File: config.mk
export PLATFORM = asap7
export DESIGN_NAME = mlp_layer_sequencer_flat
export DESIGN_NICKNAME = d
export VERILOG_FILES = /design/src/rtl/mlp_layer_sequencer_if.sv /design/src/rtl/mlp_layer_sequencer.sv /design/src/flat_wrapper.sv
export SDC_FILE = /design/constraint.sdc
export NUM_CORES = 1
export LEC_CHECK = 0
export ABC_AREA = 1
export BUFFER_PORTS_ARGS = -buffer_cell BUFx2_ASAP7_75t_R
export CAP_MARGIN = 30
export CORE_MARGIN = 1
export CORE_UTILIZATION = 50
export CORNER = WC
export CTS_CLUSTER_SIZE = 16
export DETAILED_ROUTE_END_ITERATION = 8
export PLACE_DENSITY_LB_ADDON = 0.3
export SYNTH_ARGS = -nofsm -noshare
export SYNTH_HDL_FRONTEND = slang
export SYNTH_SLANG_ARGS = --single-unit
File: constraint.sdc
# times in ps, capacitances in fF
create_clock -name clk -period 1230 [get_ports clk]
set_clock_uncertainty 5 [all_clocks]
set_input_delay 123 -clock clk [delete_from_list [all_inputs] [get_ports clk]]
set_output_delay 123 -clock clk [all_outputs]
set_load 5 [all_outputs]
File: src/rtl/mlp_layer_sequencer_if.sv
// Control/config and stage-1 output bundle of the MLP layer sequencer.
interface mlp_layer_sequencer_if #(
    parameter int unsigned NADDR_W = 12,
    parameter int unsigned WADDR_W = 16
);
    logic               run;
    logic               start;
    logic [NADDR_W-1:0] num_inputs;
    logic [NADDR_W-1:0] num_outputs;
    logic [NADDR_W-1:0] in_base;
    logic [NADDR_W-1:0] out_base;
    logic [WADDR_W-1:0] weight_base;

    logic               done_1;
    logic [NADDR_W-1:0] neuron_addr_1;
    logic [WADDR_W-1:0] weight_addr_1;
    logic               reset_mult_acc_1;
    logic [NADDR_W-1:0] out_neuron_addr_1;
    logic               write_neuron_1;

    // Controller side: issues requests and config, observes stage-1 outputs
    modport master (
        output run, start, num_inputs, num_outputs, in_base, out_base, weight_base,
        input  done_1, neuron_addr_1, weight_addr_1, reset_mult_acc_1,
               out_neuron_addr_1, write_neuron_1
    );

    // Sequencer side
    modport slave (
        input  run, start, num_inputs, num_outputs, in_base, out_base, weight_base,
        output done_1, neuron_addr_1, weight_addr_1, reset_mult_acc_1,
               out_neuron_addr_1, write_neuron_1
    );
endinterface

File: src/rtl/mlp_layer_sequencer.sv
// Stage-1 address/control generator for one fully connected MLP layer.
// Outputs are registered and reflect the state entered on the last edge,
// so the first MAC beat is visible the cycle after start is sampled.
module mlp_layer_sequencer #(
    parameter int unsigned NADDR_W = 12,
    parameter int unsigned WADDR_W = 16
) (
    input  logic                 clk,
    input  logic                 rst_n,
    mlp_layer_sequencer_if.slave bus
);
    localparam logic [1:0] ST_IDLE  = 2'd0;
    localparam logic [1:0] ST_MAC   = 2'd1;
    localparam logic [1:0] ST_WRITE = 2'd2;
    localparam logic [1:0] ST_DONE  = 2'd3;

    logic [1:0]         state_q, state_d;
    logic [NADDR_W-1:0] i_q, i_d;
    logic [NADDR_W-1:0] j_q, j_d;
    logic [NADDR_W-1:0] ni_q, ni_d;
    logic [NADDR_W-1:0] no_q, no_d;
    logic [NADDR_W-1:0] in_base_q, in_base_d;
    logic [NADDR_W-1:0] out_base_q, out_base_d;
    logic               done_q, done_d;
    logic [NADDR_W-1:0] naddr_q, naddr_d;
    logic [WADDR_W-1:0] waddr_q, waddr_d;
    logic               rma_q, rma_d;
    logic [NADDR_W-1:0] oaddr_q, oaddr_d;
    logic               wr_q, wr_d;

    // Next state, counters and next registered outputs; weight_addr doubles as the weight counter
    always_comb begin
        state_d    = state_q;
        i_d        = i_q;
        j_d        = j_q;
        ni_d       = ni_q;
        no_d       = no_q;
        in_base_d  = in_base_q;
        out_base_d = out_base_q;
        done_d     = done_q;
        naddr_d    = naddr_q;
        waddr_d    = waddr_q;
        oaddr_d    = oaddr_q;
        rma_d      = 1'b0;
        wr_d       = 1'b0;

        if (!bus.run) begin
            state_d = ST_IDLE;
            i_d     = '0;
            j_d     = '0;
            done_d  = 1'b0;
            naddr_d = '0;
            waddr_d = '0;
            oaddr_d = '0;
        end else begin
            case (state_q)
                ST_IDLE, ST_DONE: begin
                    if (bus.start) begin
                        ni_d       = bus.num_inputs;
                        no_d       = bus.num_outputs;
                        in_base_d  = bus.in_base;
                        out_base_d = bus.out_base;
                        i_d        = '0;
                        j_d        = '0;
                        if ((bus.num_inputs == '0) || (bus.num_outputs == '0)) begin
                            state_d = ST_DONE;
                            done_d  = 1'b1;
                        end else begin
                            state_d = ST_MAC;
                            done_d  = 1'b0;
                            naddr_d = bus.in_base;
                            waddr_d = bus.weight_base;
                            rma_d   = 1'b1;
                        end
                    end
                end
                ST_MAC: begin
                    if (i_q == NADDR_W'(ni_q - NADDR_W'(1))) begin
                        state_d = ST_WRITE;
                        wr_d    = 1'b1;
                        oaddr_d = NADDR_W'(out_base_q + j_q);
                    end else begin
                        i_d     = NADDR_W'(i_q + NADDR_W'(1));
                        naddr_d = NADDR_W'(in_base_q + i_q + NADDR_W'(1));
                        waddr_d = WADDR_W'(waddr_q + WADDR_W'(1));
                    end
                end
                ST_WRITE: begin
                    if (j_q == NADDR_W'(no_q - NADDR_W'(1))) begin
                        state_d = ST_DONE;
                        done_d  = 1'b1;
                    end else begin
                        state_d = ST_MAC;
                        j_d     = NADDR_W'(j_q + NADDR_W'(1));
                        i_d     = '0;
                        naddr_d = in_base_q;
                        waddr_d = WADDR_W'(waddr_q + WADDR_W'(1));
                        rma_d   = 1'b1;
                    end
                end
                default: state_d = ST_IDLE;
            endcase
        end
    end

    // State, counters, latched config and output registers
    always_ff @(posedge clk or negedge rst_n) begin
        if (!rst_n) begin
            state_q    <= ST_IDLE;
            i_q        <= '0;
            j_q        <= '0;
            ni_q       <= '0;
            no_q       <= '0;
            in_base_q  <= '0;
            out_base_q <= '0;
            done_q     <= 1'b0;
            naddr_q    <= '0;
            waddr_q    <= '0;
            rma_q      <= 1'b0;
            oaddr_q    <= '0;
            wr_q       <= 1'b0;
        end else begin
            state_q    <= state_d;
            i_q        <= i_d;
            j_q        <= j_d;
            ni_q       <= ni_d;
            no_q       <= no_d;
            in_base_q  <= in_base_d;
            out_base_q <= out_base_d;
            done_q     <= done_d;
            naddr_q    <= naddr_d;
            waddr_q    <= waddr_d;
            rma_q      <= rma_d;
            oaddr_q    <= oaddr_d;
            wr_q       <= wr_d;
        end
    end

    assign bus.done_1            = done_q;
    assign bus.neuron_addr_1     = naddr_q;
    assign bus.weight_addr_1     = waddr_q;
    assign bus.reset_mult_acc_1  = rma_q;
    assign bus.out_neuron_addr_1 = oaddr_q;
    assign bus.write_neuron_1    = wr_q;
endmodule

File: src/flat_wrapper.sv
// flat-port wrapper written by rule: the top's interface ports become plain ports
module mlp_layer_sequencer_flat 
#(
    parameter int unsigned NADDR_W = 12,
    parameter int unsigned WADDR_W = 16
)
  (clk, rst_n, bus_run, bus_start, bus_num_inputs, bus_num_outputs, bus_in_base, bus_out_base, bus_weight_base, bus_done_1, bus_neuron_addr_1, bus_weight_addr_1, bus_reset_mult_acc_1, bus_out_neuron_addr_1, bus_write_neuron_1);
  mlp_layer_sequencer_if #(.NADDR_W(NADDR_W), .WADDR_W(WADDR_W)) bus_i ();
  input  logic clk;
  input  logic rst_n;
  input wire logic [$bits(bus_i.run)-1:0] bus_run;
  input wire logic [$bits(bus_i.start)-1:0] bus_start;
  input wire logic [$bits(bus_i.num_inputs)-1:0] bus_num_inputs;
  input wire logic [$bits(bus_i.num_outputs)-1:0] bus_num_outputs;
  input wire logic [$bits(bus_i.in_base)-1:0] bus_in_base;
  input wire logic [$bits(bus_i.out_base)-1:0] bus_out_base;
  input wire logic [$bits(bus_i.weight_base)-1:0] bus_weight_base;
  output wire logic [$bits(bus_i.done_1)-1:0] bus_done_1;
  output wire logic [$bits(bus_i.neuron_addr_1)-1:0] bus_neuron_addr_1;
  output wire logic [$bits(bus_i.weight_addr_1)-1:0] bus_weight_addr_1;
  output wire logic [$bits(bus_i.reset_mult_acc_1)-1:0] bus_reset_mult_acc_1;
  output wire logic [$bits(bus_i.out_neuron_addr_1)-1:0] bus_out_neuron_addr_1;
  output wire logic [$bits(bus_i.write_neuron_1)-1:0] bus_write_neuron_1;
  assign bus_i.run = bus_run;
  assign bus_i.start = bus_start;
  assign bus_i.num_inputs = bus_num_inputs;
  assign bus_i.num_outputs = bus_num_outputs;
  assign bus_i.in_base = bus_in_base;
  assign bus_i.out_base = bus_out_base;
  assign bus_i.weight_base = bus_weight_base;
  assign bus_done_1 = bus_i.done_1;
  assign bus_neuron_addr_1 = bus_i.neuron_addr_1;
  assign bus_weight_addr_1 = bus_i.weight_addr_1;
  assign bus_reset_mult_acc_1 = bus_i.reset_mult_acc_1;
  assign bus_out_neuron_addr_1 = bus_i.out_neuron_addr_1;
  assign bus_write_neuron_1 = bus_i.write_neuron_1;
  mlp_layer_sequencer #(.NADDR_W(NADDR_W), .WADDR_W(WADDR_W)) u_core (.clk(clk), .rst_n(rst_n), .bus(bus_i));
endmodule
Yosys cells after proc, flatten, opt, wreduce, memory -nomap -nowiden:

Index checks and enable logic that the tools add are counted.

* bits in registers: 117
* output and inout port bits: 43
* logic and storage cells: 89

* $add $sub $neg: 8
* eq/ne operators: 14
* mux-type cells: 42
* reduce and logical (&&, ||, !) cells: 12

Operators by type and width (number)
* two-way mux 12 bit: 14
* two-way mux 16 bit: 5
* one-hot mux 12 bit (3 select lines): 2
* one-hot mux 16 bit (3 select lines): 1
* adder 12 x 1 -> 12 bit, second input constant: 3
* adder 12 bit: 2
* equality test 12 bit: 2
* zero test 12 bit: 2
* one-hot mux 12 bit (2 select lines): 1
* subtractor 12 x 1 -> 12 bit, second input constant: 2
* adder 16 x 1 -> 16 bit, second input constant: 1
* != test 3 bit, second input constant: 4
* AND reduction 3 bit: 4
* two-way mux 1 bit: 11
* two-way mux 2 bit: 5
* != test 3 x 2 -> 1 bit, second input constant: 2
* one-hot mux 2 bit (3 select lines): 1
* equality test 2 bit, second input constant: 2
* != test 2 x 1 -> 1 bit, second input constant: 2
* one-hot mux 1 bit (2 select lines): 2
* AND reduction 2 bit: 2
* AND reduction 4 bit: 1
* != test 3 x 1 -> 1 bit, second input constant: 1
* equality test 2 x 1 -> 1 bit, second input constant: 1
* other kinds (3): 3

Depth between registers and ports, before layout:

Gate-level depths: netlist of the first run.

* depth after elaboration: 6
* mapped depth: 14
* gate-level depth less buffers: 12

Worst setup path after synthesis of the first run:

Ideal clock, no wire load.

* path type: reg2reg
* from: register u_core.no_q[2]
* to: register u_core.j_q[10]
* arrival time: 530.6 ps
* required time: 1187.6 ps
* path slack: 657.0 ps
* cell stages (with the launch flop): 12
* buffers on the path: 1
* clock period less this slack: 573.0 ps
* cell sequence: DFFASRHQNx1 NAND2x1 NOR2x2 XOR2x2 XOR2x2 NAND2x1 NOR2x1 NAND3x2 AND2x4 BUFx3 NAND2x1 OAI21x1

* word-level cells in the longest chain between the ends: 4

RTL lines
* start: declaration: line mlp_layer_sequencer.sv:21 `logic [NADDR_W-1:0] no_q, no_d;`
* start signal: assignment: line mlp_layer_sequencer.sv:127 `no_q <= no_d;`
* subtractor 12 x 1 -> 12 bit: line mlp_layer_sequencer.sv:89 `if (j_q == NADDR_W'(no_q - NADDR_W'(1))) begin`
* equality test 12 bit: line mlp_layer_sequencer.sv:89
* != test 3 bit (no source line)
* AND reduction 3 bit (no source line)
* end signal: assignment: line mlp_layer_sequencer.sv:125 `j_q <= j_d;`
* end: declaration: line mlp_layer_sequencer.sv:19 `logic [NADDR_W-1:0] j_q, j_d;`

Every way passes these cells.
A chain may end at the register's enable or synchronous reset.

Worst setup path after layout of the first run:

* from: register u_core.ni_q[3]
* to: register u_core.naddr_q[4] (netlist: u_core.bus.neuron_addr_1[4])

* word-level cells in the longest chain between the ends: 4

RTL lines
* start: declaration: line mlp_layer_sequencer.sv:20 `logic [NADDR_W-1:0] ni_q, ni_d;`
* start signal: assignment: line mlp_layer_sequencer.sv:126 `ni_q <= ni_d;`
* subtractor 12 x 1 -> 12 bit: line mlp_layer_sequencer.sv:78 `if (i_q == NADDR_W'(ni_q - NADDR_W'(1))) begin`
* equality test 12 bit: line mlp_layer_sequencer.sv:78
* != test 3 bit (no source line)
* AND reduction 4 bit (no source line)
* end signal: assignment: line mlp_layer_sequencer.sv:131 `naddr_q <= naddr_d;`
* end: declaration: line mlp_layer_sequencer.sv:25 `logic [NADDR_W-1:0] naddr_q, naddr_d;`

Every way passes these cells.

==> flow_summary.json, run 1 <==
{
  "start_util_pct": 50.8,
  "avgSynthCellArea_um2": 0.131,
  "p_leak_nw": 1480,
  "drtIter0Drc": 156,
  "path_clk_slew_ps": 23,
  "crit_required_ps": 1308,
  "fp.dieH_um": 18.1,
  "hold_viol": 0,
  "post-place-ws_ps": 442,
  "ctsResizeCount": 0,
  "hold_buffers": 0,
  "cts_root_buffer": "BUFx4",
  "ctsLongestPathBuffers": 2,
  "netlist_area_um2": 130,
  "postCtsSetupBuffers": 0,
  "core_area_um2": 255,
  "arrival_ps": 871,
  "worstMarginPinSlew_ps": 261,
  "port_buffers": 110,
  "max_slew_margin_pct": 18.4,
  "antenna_cells": 0,
  "drtAntennaViolNets": 0,
  "rows": 59,
  "synth-async-reset-ratio_pct": 100,
  "cts.sinks": 117,
  "cap_violations": 0,
  "yosysSeqAreaShare_pct": 34.2,
  "cts_buffers": 17,
  "top_level_ports": 111,
  "grt.overflow.total": 0,
  "grtUsageTotal_pct": 9.24,
  "rsz0062_at_grt": "false",
  "synthFlopType": "DFFASRHQNx1",
  "nets": 1259,
  "vdd_drop_max_v": 0.00138,
  "synth-seq-cells": 117,
  "setup-tns-final_ps": 0,
  "grt_pass1_wl_um": 3980,
  "grt_max_degree": 90,
  "vias_per_cell": 6.65,
  "power_density_nw_per_um2": 3520,
  "dr.pass1.iters": 3,
  "hold_path_class": "in2async",
  "setup_viol": 0,
  "worstSetupStartpointType": "flop",
  "syn2layout_area_growth_pct": 13.3,
  "crit_path_end_kind": "flop",
  "die_width_um": 18.1,
  "slowest_stage": "DFFASRHQNx1",
  "max_stage_delay_ps": 133,
  "clkLatencyLatePin_ps": 125,
  "instances_no_fill": 1320,
  "cp_cell_sequence": "NAND2x2 > NOR2x2 > NAND3x2 > XOR2x1 > XOR2x2 > NOR2x2 > NAND3x2 > NAND2x2 > BUFx2 > OAI21x1 > OAI21x1",
  "post_dp_cell_area_um2": 142,
  "p_total_mw": 0.518,
  "crit_fanout": 25,
  "fmax_mhz": 1260,
  "dp_hpwl_um": 1850,
  "finalCritPeriodShare_pct": 64.5,
  "dieArea_um2": 328,
  "status": "finished, final reports clean",
  "grt_pass1_vias": 8252,
  "yosys.cell_types.count": 39,
  "syn_inst": 990,
  "place.gp.congestion": 0.550,
  "ys.warnings.count": 1,
  "dp_cells": 1288,
  "vias": 8776,
  "layout-drive-gt1-share_pct": 23.4,
  "wirelength_um": 2410,
  "period_needed_ps": 794,
  "cts_tree": "built",
  "worstSetupPathType": "reg2reg",
  "setup_ws_ps": 436,
  "avgRoutedWirePerCell_um": 1.83,
  "drcViolationCount": 0,
  "final_area_um2": 147,
  "htreeDepth": 4,
  "drv_slew": 0
}
worst paths after layout:
check / end / depth (start not counted) / slack, ps / start
hold reg to reg: u_core.bus.out_neuron_addr_1[11] / 1 / 77 / u_core.bus.out_neuron_addr_1[11]
max in group asynchronous: u_core.bus.neuron_addr_1[7] / 2 / 1010 / rst_n
min in group clk: u_core.bus.weight_addr_1[0] / 3 / 23 / bus_weight_base[0]
setup / recovery: u_core.bus.neuron_addr_1[4] / 11 / 436 / u_core.ni_q[3]
hold / removal: u_core.no_q[8] / 1 / 15 / rst_n
setup reg to reg: u_core.bus.neuron_addr_1[4] / 11 / 436 / u_core.ni_q[3]
sequential cells by signal, summed over array words and instances (netlist names):
signal and count:
u_core.state_q 2, u_core.j_q 12, u_core.bus.done_1 1, u_core.bus.neuron_addr_1 12, u_core.ni_q 12, u_core.in_base_q 12
u_core.bus.reset_mult_acc_1 1, u_core.bus.write_neuron_1 1, u_core.bus.weight_addr_1 16, u_core.i_q 12, u_core.out_base_q 12, u_core.bus.out_neuron_addr_1 12
u_core.no_q 12
final cells by class:
class                      count  area [µm²]
inverter                     132        5.79
multi-input combinational    688        74.9
tie                          117        5.12
tap                          118        3.44
clock inverter                13        1.22
fill                        1417         108
timing repair buffer         116        8.59
sequential                   117        44.4
clock buffer                  19        3.72
placed cells by master, fill, tap and decap left out, types with 6 or more instances in the layout:
master       count
BUFx2          113
NOR2x2           7
AO21x1          86
NAND2x2          6
AND3x1          35
DFFASRHQNx1    117
NAND2x1         65
NOR2x1         132
AOI21x1         39
BUFx10          16
AO32x1           6
AOI22x1         12
NAND3x2          6
AND2x2          28
INVx1          131
OAI22x1          9
XNOR2x2         15
OR4x1            8
OR3x1           17
TIEHIx1        117
OAI21x1        120
OA21x2          19
XOR2x2          42
NAND3x1          9
per-stage QoR:
step	util (%)	hold slack (ps)
final	57.6	14.9
after global routing	57.6	15.7
after CTS	57.6	19.2
after detailed placement	55.6	78.1
after global placement	55.6	77.6
after floorplan	-	74.1
where the power goes:
part	switching (mW)	total, mW	leakage (nW)	internal [mW]
combinational	0.154	0.272	1140	0.117
sequential	0.0359	0.150	245	0.114
clock	0.0423	0.0961	96.7	0.0537
synthesized netlist by cell type (6+ instances only):
master / n / share of area (%)
NOR2x1: 132 / 8.9
INVx1: 131 / 4.4
OAI21x1: 120 / 11
DFFASRHQNx1: 117 / 34
AO21x1: 86 / 5.8
NAND2x1: 65 / 4.4
XOR2x2: 42 / 5.2
AOI21x1: 39 / 3.5
AND3x1: 35 / 2.4
BUFx2: 35 / 2.0
AND2x2: 28 / 1.9
OA21x2: 19 / 1.5
OR3x1: 17 / 1.1
XNOR2x2: 15 / 1.9
AOI22x1: 12 / 1.3
NAND3x1: 9 / 1.1
OAI22x1: 9 / 1.0
OR4x1: 8 / 0.63
BUFx3: 7 / 0.47
NOR2x2: 7 / 0.79
AO32x1: 6 / 0.54
NAND2x2: 6 / 0.67
NAND3x2: 6 / 1.3
cells by family after synthesis:
group | Yosys count | synth area share (%)
other | 1 | 0.0337
XOR/XNOR | 61 | 7.58
buffers and inverters | 184 | 8.11
adder cells (fa/ha/maj) | 4 | 0.517
AND/OR/NAND/NOR | 326 | 24.5
flip-flops | 117 | 34.2
AO/OA/AOI/OAI | 297 | 25.1
critical path: cells and delay by family, from the launching register on:
family          cells  cell delay, ps
simple gates        6             341
xor+xnor            2              91
flops               1             133
buf+inv             1             117
compound gates      2              54
routing by layer:
metal	track usage, %	up-vias	routed length (µm)
M1	-	3493	-
M2	22.9	4814	973
M3	18.0	397	1160
M4	2.04	72	210
M5	2.40	0	62
M6	0	0	0
M7	0	-	0
(Power assumes the default switching activity.)
==> inputs of run 2 (changes only) <==
ABC_AREA = 0   (was 1)
clock period = 650 ps   (was 1230 ps; I/O delays follow)
==> flow_summary.json, run 2 <==
{
  "status": "finished, final reports clean",
  "grt_pass1_vias": 9120,
  "layout_commonest_cell": "BUFx2",
  "synth.top_cells.by_count": "117 x DFFASRHQNx1, 103 x INVx1, 93 x AO21x1, 71 x BUFx2, 58 x NOR2x1",
  "crit_required_ps": 735,
  "worstSetupStartpointType": "flop",
  "layout-drive-gt1-share_pct": 39.9,
  "post-synth-top-area-fraction_pct": 35.6,
  "ctsLongestPathBuffers": 2,
  "crit_path_end_kind": "flop",
  "synth-async-reset-ratio_pct": 100,
  "synthFlopType": "DFFASRHQNx1",
  "synth-seq-cells": 117,
  "dp_hpwl_um": 2100,
  "cts_buffers": 17,
  "drtAntennaViolNets": 0,
  "grtUsageTotal_pct": 10.9,
  "dr.pass1.iters": 4,
  "wirelength_um": 2820,
  "yosysMostFrequentCell": "DFFASRHQNx1",
  "die_width_um": 17.8,
  "crit_fanout": 6,
  "core_area_um2": 246,
  "dieArea_um2": 316,
  "drcViolationCount": 0,
  "ys.warnings.count": 1,
  "vdd_drop_max_v": 0.00214,
  "drtIter0Drc": 233,
  "hold_viol": 0,
  "largest_register_ffs": 16,
  "htreeDepth": 4,
  "drv_slew": 0,
  "fillers": 1300,
  "vias": 10031,
  "yosys.cell_types.count": 44,
  "power_density_nw_per_um2": 4890,
  "hold_path_class": "in2reg",
  "post_dp_cell_area_um2": 141,
  "cap_violations": 0,
  "grt_max_degree": 78,
  "rsz0062_at_grt": "false",
  "path_clk_slew_ps": 22,
  "period_needed_ps": 628,
  "cts_root_buffer": "BUFx4",
  "grt_pass1_wl_um": 4530,
  "avgRoutedWirePerCell_um": 2.02,
  "yosysSeqAreaShare_pct": 35.6,
  "antenna_cells": 0,
  "p_leak_nw": 1600,
  "nets": 1339,
  "cts.sinks": 117,
  "r2r_setup_slack_ps": 22,
  "synthTopCellsByArea": "DFFASRHQNx1 36%, AO21x1 6.5%, XNOR2x2 5.3%, BUFx2 4.2%, NOR2x1 4.1%",
  "holdPathStages": 3,
  "fp.dieH_um": 17.8,
  "clkLatencyLatePin_ps": 124,
  "avgSynthCellArea_um2": 0.134,
  "finalCritPeriodShare_pct": 96.6,
  "rr_worst_depth": 9,
  "cts_tree": "built",
  "rows": 58,
  "layout_common_cells": "268 x BUFx2, 117 x DFFASRHQNx1, 117 x TIEHIx1, 103 x INVx1, 93 x AO21x1",
  "post-place-ws_ps": 18.0,
  "arrival_ps": 713,
  "vias_per_cell": 7.19,
  "synth_top_cell_by_area": "DFFASRHQNx1",
  "start_util_pct": 50.6,
  "setup-tns-final_ps": 0,
  "place.gp.congestion": 0.567,
  "grt.overflow.total": 0,
  "final_area_um2": 154,
  "setup_ws_ps": 21.8,
  "worstMarginPinSlew_ps": 264,
  "worstSetupPathType": "reg2reg",
  "syn_inst": 930,
  "fmax_mhz": 1590,
  "syn2layout_area_growth_pct": 23.4,
  "setup_viol": 0,
  "max_slew_margin_pct": 17.6,
  "top_level_ports": 111,
  "port_buffers": 110,
  "netlist_area_um2": 125
}
==> run 2: changes by cell type after synthesis, sizes merged, moves of 16 or more <==
cell	change
XNOR2	+26
OR3	+22
NOR2	-81
INV	-28
OA21	+23
OAI21	-100
BUF	+23
AOI21	-20
AO32	+16
XOR2	-24
NAND2	-26
OA211	+19
==> run 2: layout make-up <==
cell class / count / area, µm² / area share, %
multi-input cells: 633 / 70.2 / 45.6
flip-flops and latches: 117 / 44.4 / 28.8
repair buffers: 279 / 20.9 / 13.6
tie cells: 117 / 5.12 / 3.33
clock buffers: 25 / 4.88 / 3.18
inverters: 104 / 4.59 / 2.99
well taps: 116 / 3.38 / 2.20
clock inverters: 5 / 0.408 / 0.265
==> run 2: timing repair <==
action | 4_1_cts | 5_1_grt
hold buffers | 94 | 4
resized for setup | 0 | 1
setup endpoints to repair | 0 | 19
setup buffers | 0 | 3
hold endpoints to repair | 140 | 9
==> run 2: final timing paths <==
path,from,endpoint
setup / recovery,u_core.no_q[2],u_core.i_q[5]
hold / removal,bus_in_base[10],u_core.in_base_q[10]
setup reg to reg,u_core.no_q[2],u_core.i_q[5]
hold reg to reg,u_core.bus.out_neuron_addr_1[8],u_core.bus.out_neuron_addr_1[8]
max in group asynchronous,rst_n,u_core.ni_q[9]
min in group asynchronous,rst_n,u_core.bus.weight_addr_1[2]
==> run 2: kinds of logic after synthesis <==
family	after synthesis	share of synthesized area (%)
fa+ha+maj	13	1.49
simple gates	277	20.9
xor+xnor	63	8.12
compound gates	280	25.7
buf+inv	179	8.21
other cells	1	0.0351
flops	117	35.6
==> run 2: worst max-delay path: stages (launching register included) <==
cell	delay [ps]
DFFASRHQNx1	102
AND5x2	78
AND4x1	65
OA211x2	52
AND3x1	38
AND4x2	62
AOI211x1	65
BUFx2	67
OAI21x1	16
AO32x1	42
==> run 2: where the power goes <==
part           internal (mW)  total [mW]  switching (mW)
clock network          0.124       0.193          0.0696
registers              0.177       0.222          0.0449
logic                  0.173       0.337           0.163
total                  0.474       0.752           0.277
==> run 2: layer usage <==
layer | vias up | routed length, µm | global-route usage (%)
M4 | 68 | 321 | 2.61
M7 | - | 0 | 0
M6 | 0 | 0 | 0
M5 | 0 | 52 | 2.15
M1 | 3785 | - | -
M3 | 686 | 1350 | 21.2
M2 | 5492 | 1090 | 27.5
==> run 2: per-stage QoR <==
step	hold slack, ps	std cells	power, mW	utilization, %
2_1_floorplan	31.8	1046	0.494	-
3_3_place_gp	77.7	1265	0.547	57.4
3_5_place_dp	78.4	1265	0.550	57.4
4_1_cts	0.725	1389	0.751	62.3
5_1_grt	0.256	1396	0.778	62.5
6_report	3.53	1396	0.752	62.5
==> inputs of run 3 (changes only) <==
ABC_CLOCK_PERIOD_IN_PS = 650   (was default)
CTS_BUF_LIST = BUFx4_ASAP7_75t_R BUFx8_ASAP7_75t_R   (was default)
==> flow_summary.json, run 3 (same netlist as run 2, synthesis figures left out) <==
{
  "reg2reg_to": "u_core.bus.neuron_addr_1[4]",
  "grtUsageTotal_pct": 10.7,
  "status": "finished, final reports clean",
  "wl_m3_um": 1340,
  "p_clk_share_pct": 21.5,
  "max_slew_margin_pct": 15.2,
  "m2Wirelength_um": 1100,
  "dieArea_um2": 316,
  "avgRoutedWirePerCell_um": 2.03,
  "drcViolationCount": 0,
  "period_needed_ps": 628,
  "htreeDepth": 4,
  "vias_per_cell": 7.24,
  "dr.pass1.iters": 4,
  "setup-tns-final_ps": 0,
  "netSwitchingFraction_pct": 38.4,
  "worstMarginPinSlew_ps": 271,
  "grt_pass1_wl_um": 4460,
  "fp.dieH_um": 17.8,
  "layout_common_cells": "262 x BUFx2, 117 x DFFASRHQNx1, 117 x TIEHIx1, 103 x INVx1, 93 x AO21x1",
  "largest_register_ffs": 16,
  "antenna_cells": 0,
  "post-place-ws_ps": 18.0,
  "setup_ws_ps": 21.8,
  "vdd_drop_max_v": 0.00212,
  "dp_hpwl_um": 2100,
  "crit_fanout": 9,
  "crit_path_end_kind": "flop",
  "combPwrFrac_pct": 47.3,
  "setup_viol": 0,
  "drtAntennaViolNets": 0,
  "worstSetupPathType": "reg2reg",
  "internal_power_mw": 0.437,
  "ctsLongestPathBuffers": 2,
  "nets": 1333,
  "clkLatencyLatePin_ps": 115,
  "drv_slew": 0,
  "wirelength_um": 2820,
  "crit_required_ps": 749,
  "grt_max_degree": 78,
  "worstSetupStartpointType": "flop",
  "cp-startpoint": "u_core.no_q[2]",
  "layout_commonest_cell": "BUFx2",
  "r2r_setup_slack_ps": 22,
  "hold_path_class": "in2reg",
  "place.gp.congestion": 0.567,
  "finalCritPeriodShare_pct": 96.7,
  "r2r_start": "u_core.no_q[2]",
  "grt.overflow.total": 0,
  "fmax_mhz": 1590,
  "die_width_um": 17.8,
  "syn2layout_area_growth_pct": 22.2,
  "grt_pass1_vias": 8959,
  "m4_wirelength_um": 322,
  "power_frac_seq_pct": 31.2,
  "cts_root_buffer": "BUFx4",
  "rr_worst_depth": 9,
  "layout-drive-gt1-share_pct": 39.6,
  "cap_violations": 0,
  "rsz0062_at_grt": "false",
  "power_density_nw_per_um2": 4670,
  "core_area_um2": 246,
  "drtIter0Drc": 227,
  "p_leak_nw": 1570,
  "endpoint": "u_core.bus.neuron_addr_1[4]",
  "cts.sinks": 117,
  "cts_buffers": 17,
  "arrival_ps": 727,
  "port_buffers": 110,
  "rows": 58,
  "top_level_ports": 111,
  "hold_viol": 0,
  "switching_power_mw": 0.273,
  "vias": 10059,
  "path_clk_slew_ps": 23,
  "start_util_pct": 50.6,
  "cts_tree": "built"
}
==> run 3: cell types whose count changed in the layout (fill, tap and decap cells not counted), sizes merged <==
cell	before	now
INV	109	113
BUF	304	294
==> run 3: how the worst min path moves through the flow <==
stage	start	to	slack (ps)	cells after the start
2_1_floorplan	rst_n	u_core.bus.done_1	32	0
3_3_place_gp	u_core.bus.neuron_addr_1[0]	u_core.bus.neuron_addr_1[0]	78	1
6_report	bus_num_inputs[0]	u_core.ni_q[0]	5	4
3_5_place_dp	u_core.bus.neuron_addr_1[1]	u_core.bus.neuron_addr_1[1]	78	1
5_1_grt	bus_num_inputs[0]	u_core.ni_q[0]	0.2	4
4_1_cts	bus_num_inputs[4]	u_core.ni_q[4]	0.03	3
==> run 3: layout make-up <==
type,count,area (µm²)
Tap cell,116,3.38
Timing Repair Buffer,273,20.5
Clock buffer,21,3.60
Clock inverter,9,0.642
Inverter,104,4.59
Tie cell,117,5.12
Fill cell,1308,93.8
Sequential cell,117,44.4
Multi-Input combinational cell,633,70.2
==> run 3: routing by layer <==
layer | global-route usage (%) | part of all wire (%)
M7 | 0 | 0
M4 | 2.53 | 11
M2 | 27.3 | 39
M3 | 20.8 | 48
M6 | 0 | 0
M5 | 2.15 | 2.0
==> run 3: through the flow <==
step | hold slack [ps] | util (%) | power (mW) | area (µm²) | cells
3_5_place_dp | 78.4 | 57.4 | 0.550 | 141 | 1265
3_3_place_gp | 77.7 | 57.4 | 0.547 | 141 | 1265
5_1_grt | 0.223 | 61.9 | 0.737 | 152 | 1390
2_1_floorplan | 31.8 | - | 0.494 | 130 | 1046
4_1_cts | 0.0262 | 61.1 | 0.709 | 150 | 1364
6_report | 5.03 | 61.9 | 0.712 | 152 | 1390
==> run 3: critical path: stages (launching register included) <==
cell and delay (ps):
DFFASRHQNx1 102, AND5x2 78, AND4x1 65, OA211x2 52
AND3x1 38, AND4x2 62, AOI211x1 65, BUFx6f 54
OA211x2 58, AO21x1 34
==> run 3: timing repair <==
item                       in CTS  in global routing
gates resized for setup         0                  1
setup endpoints to repair       0                 19
hold endpoints to repair      112                 23
setup buffers                   0                  4
hold buffers                   69                 22
==> run 3: power by group through the flow <==
stage	logic, mW	registers [mW]	clock network, mW
CTS	0.332	0.222	0.155
detailed placement	0.326	0.224	0
global route	0.351	0.225	0.160
global placement	0.323	0.224	0
finish	0.336	0.222	0.153
floorplan	0.284	0.210	0
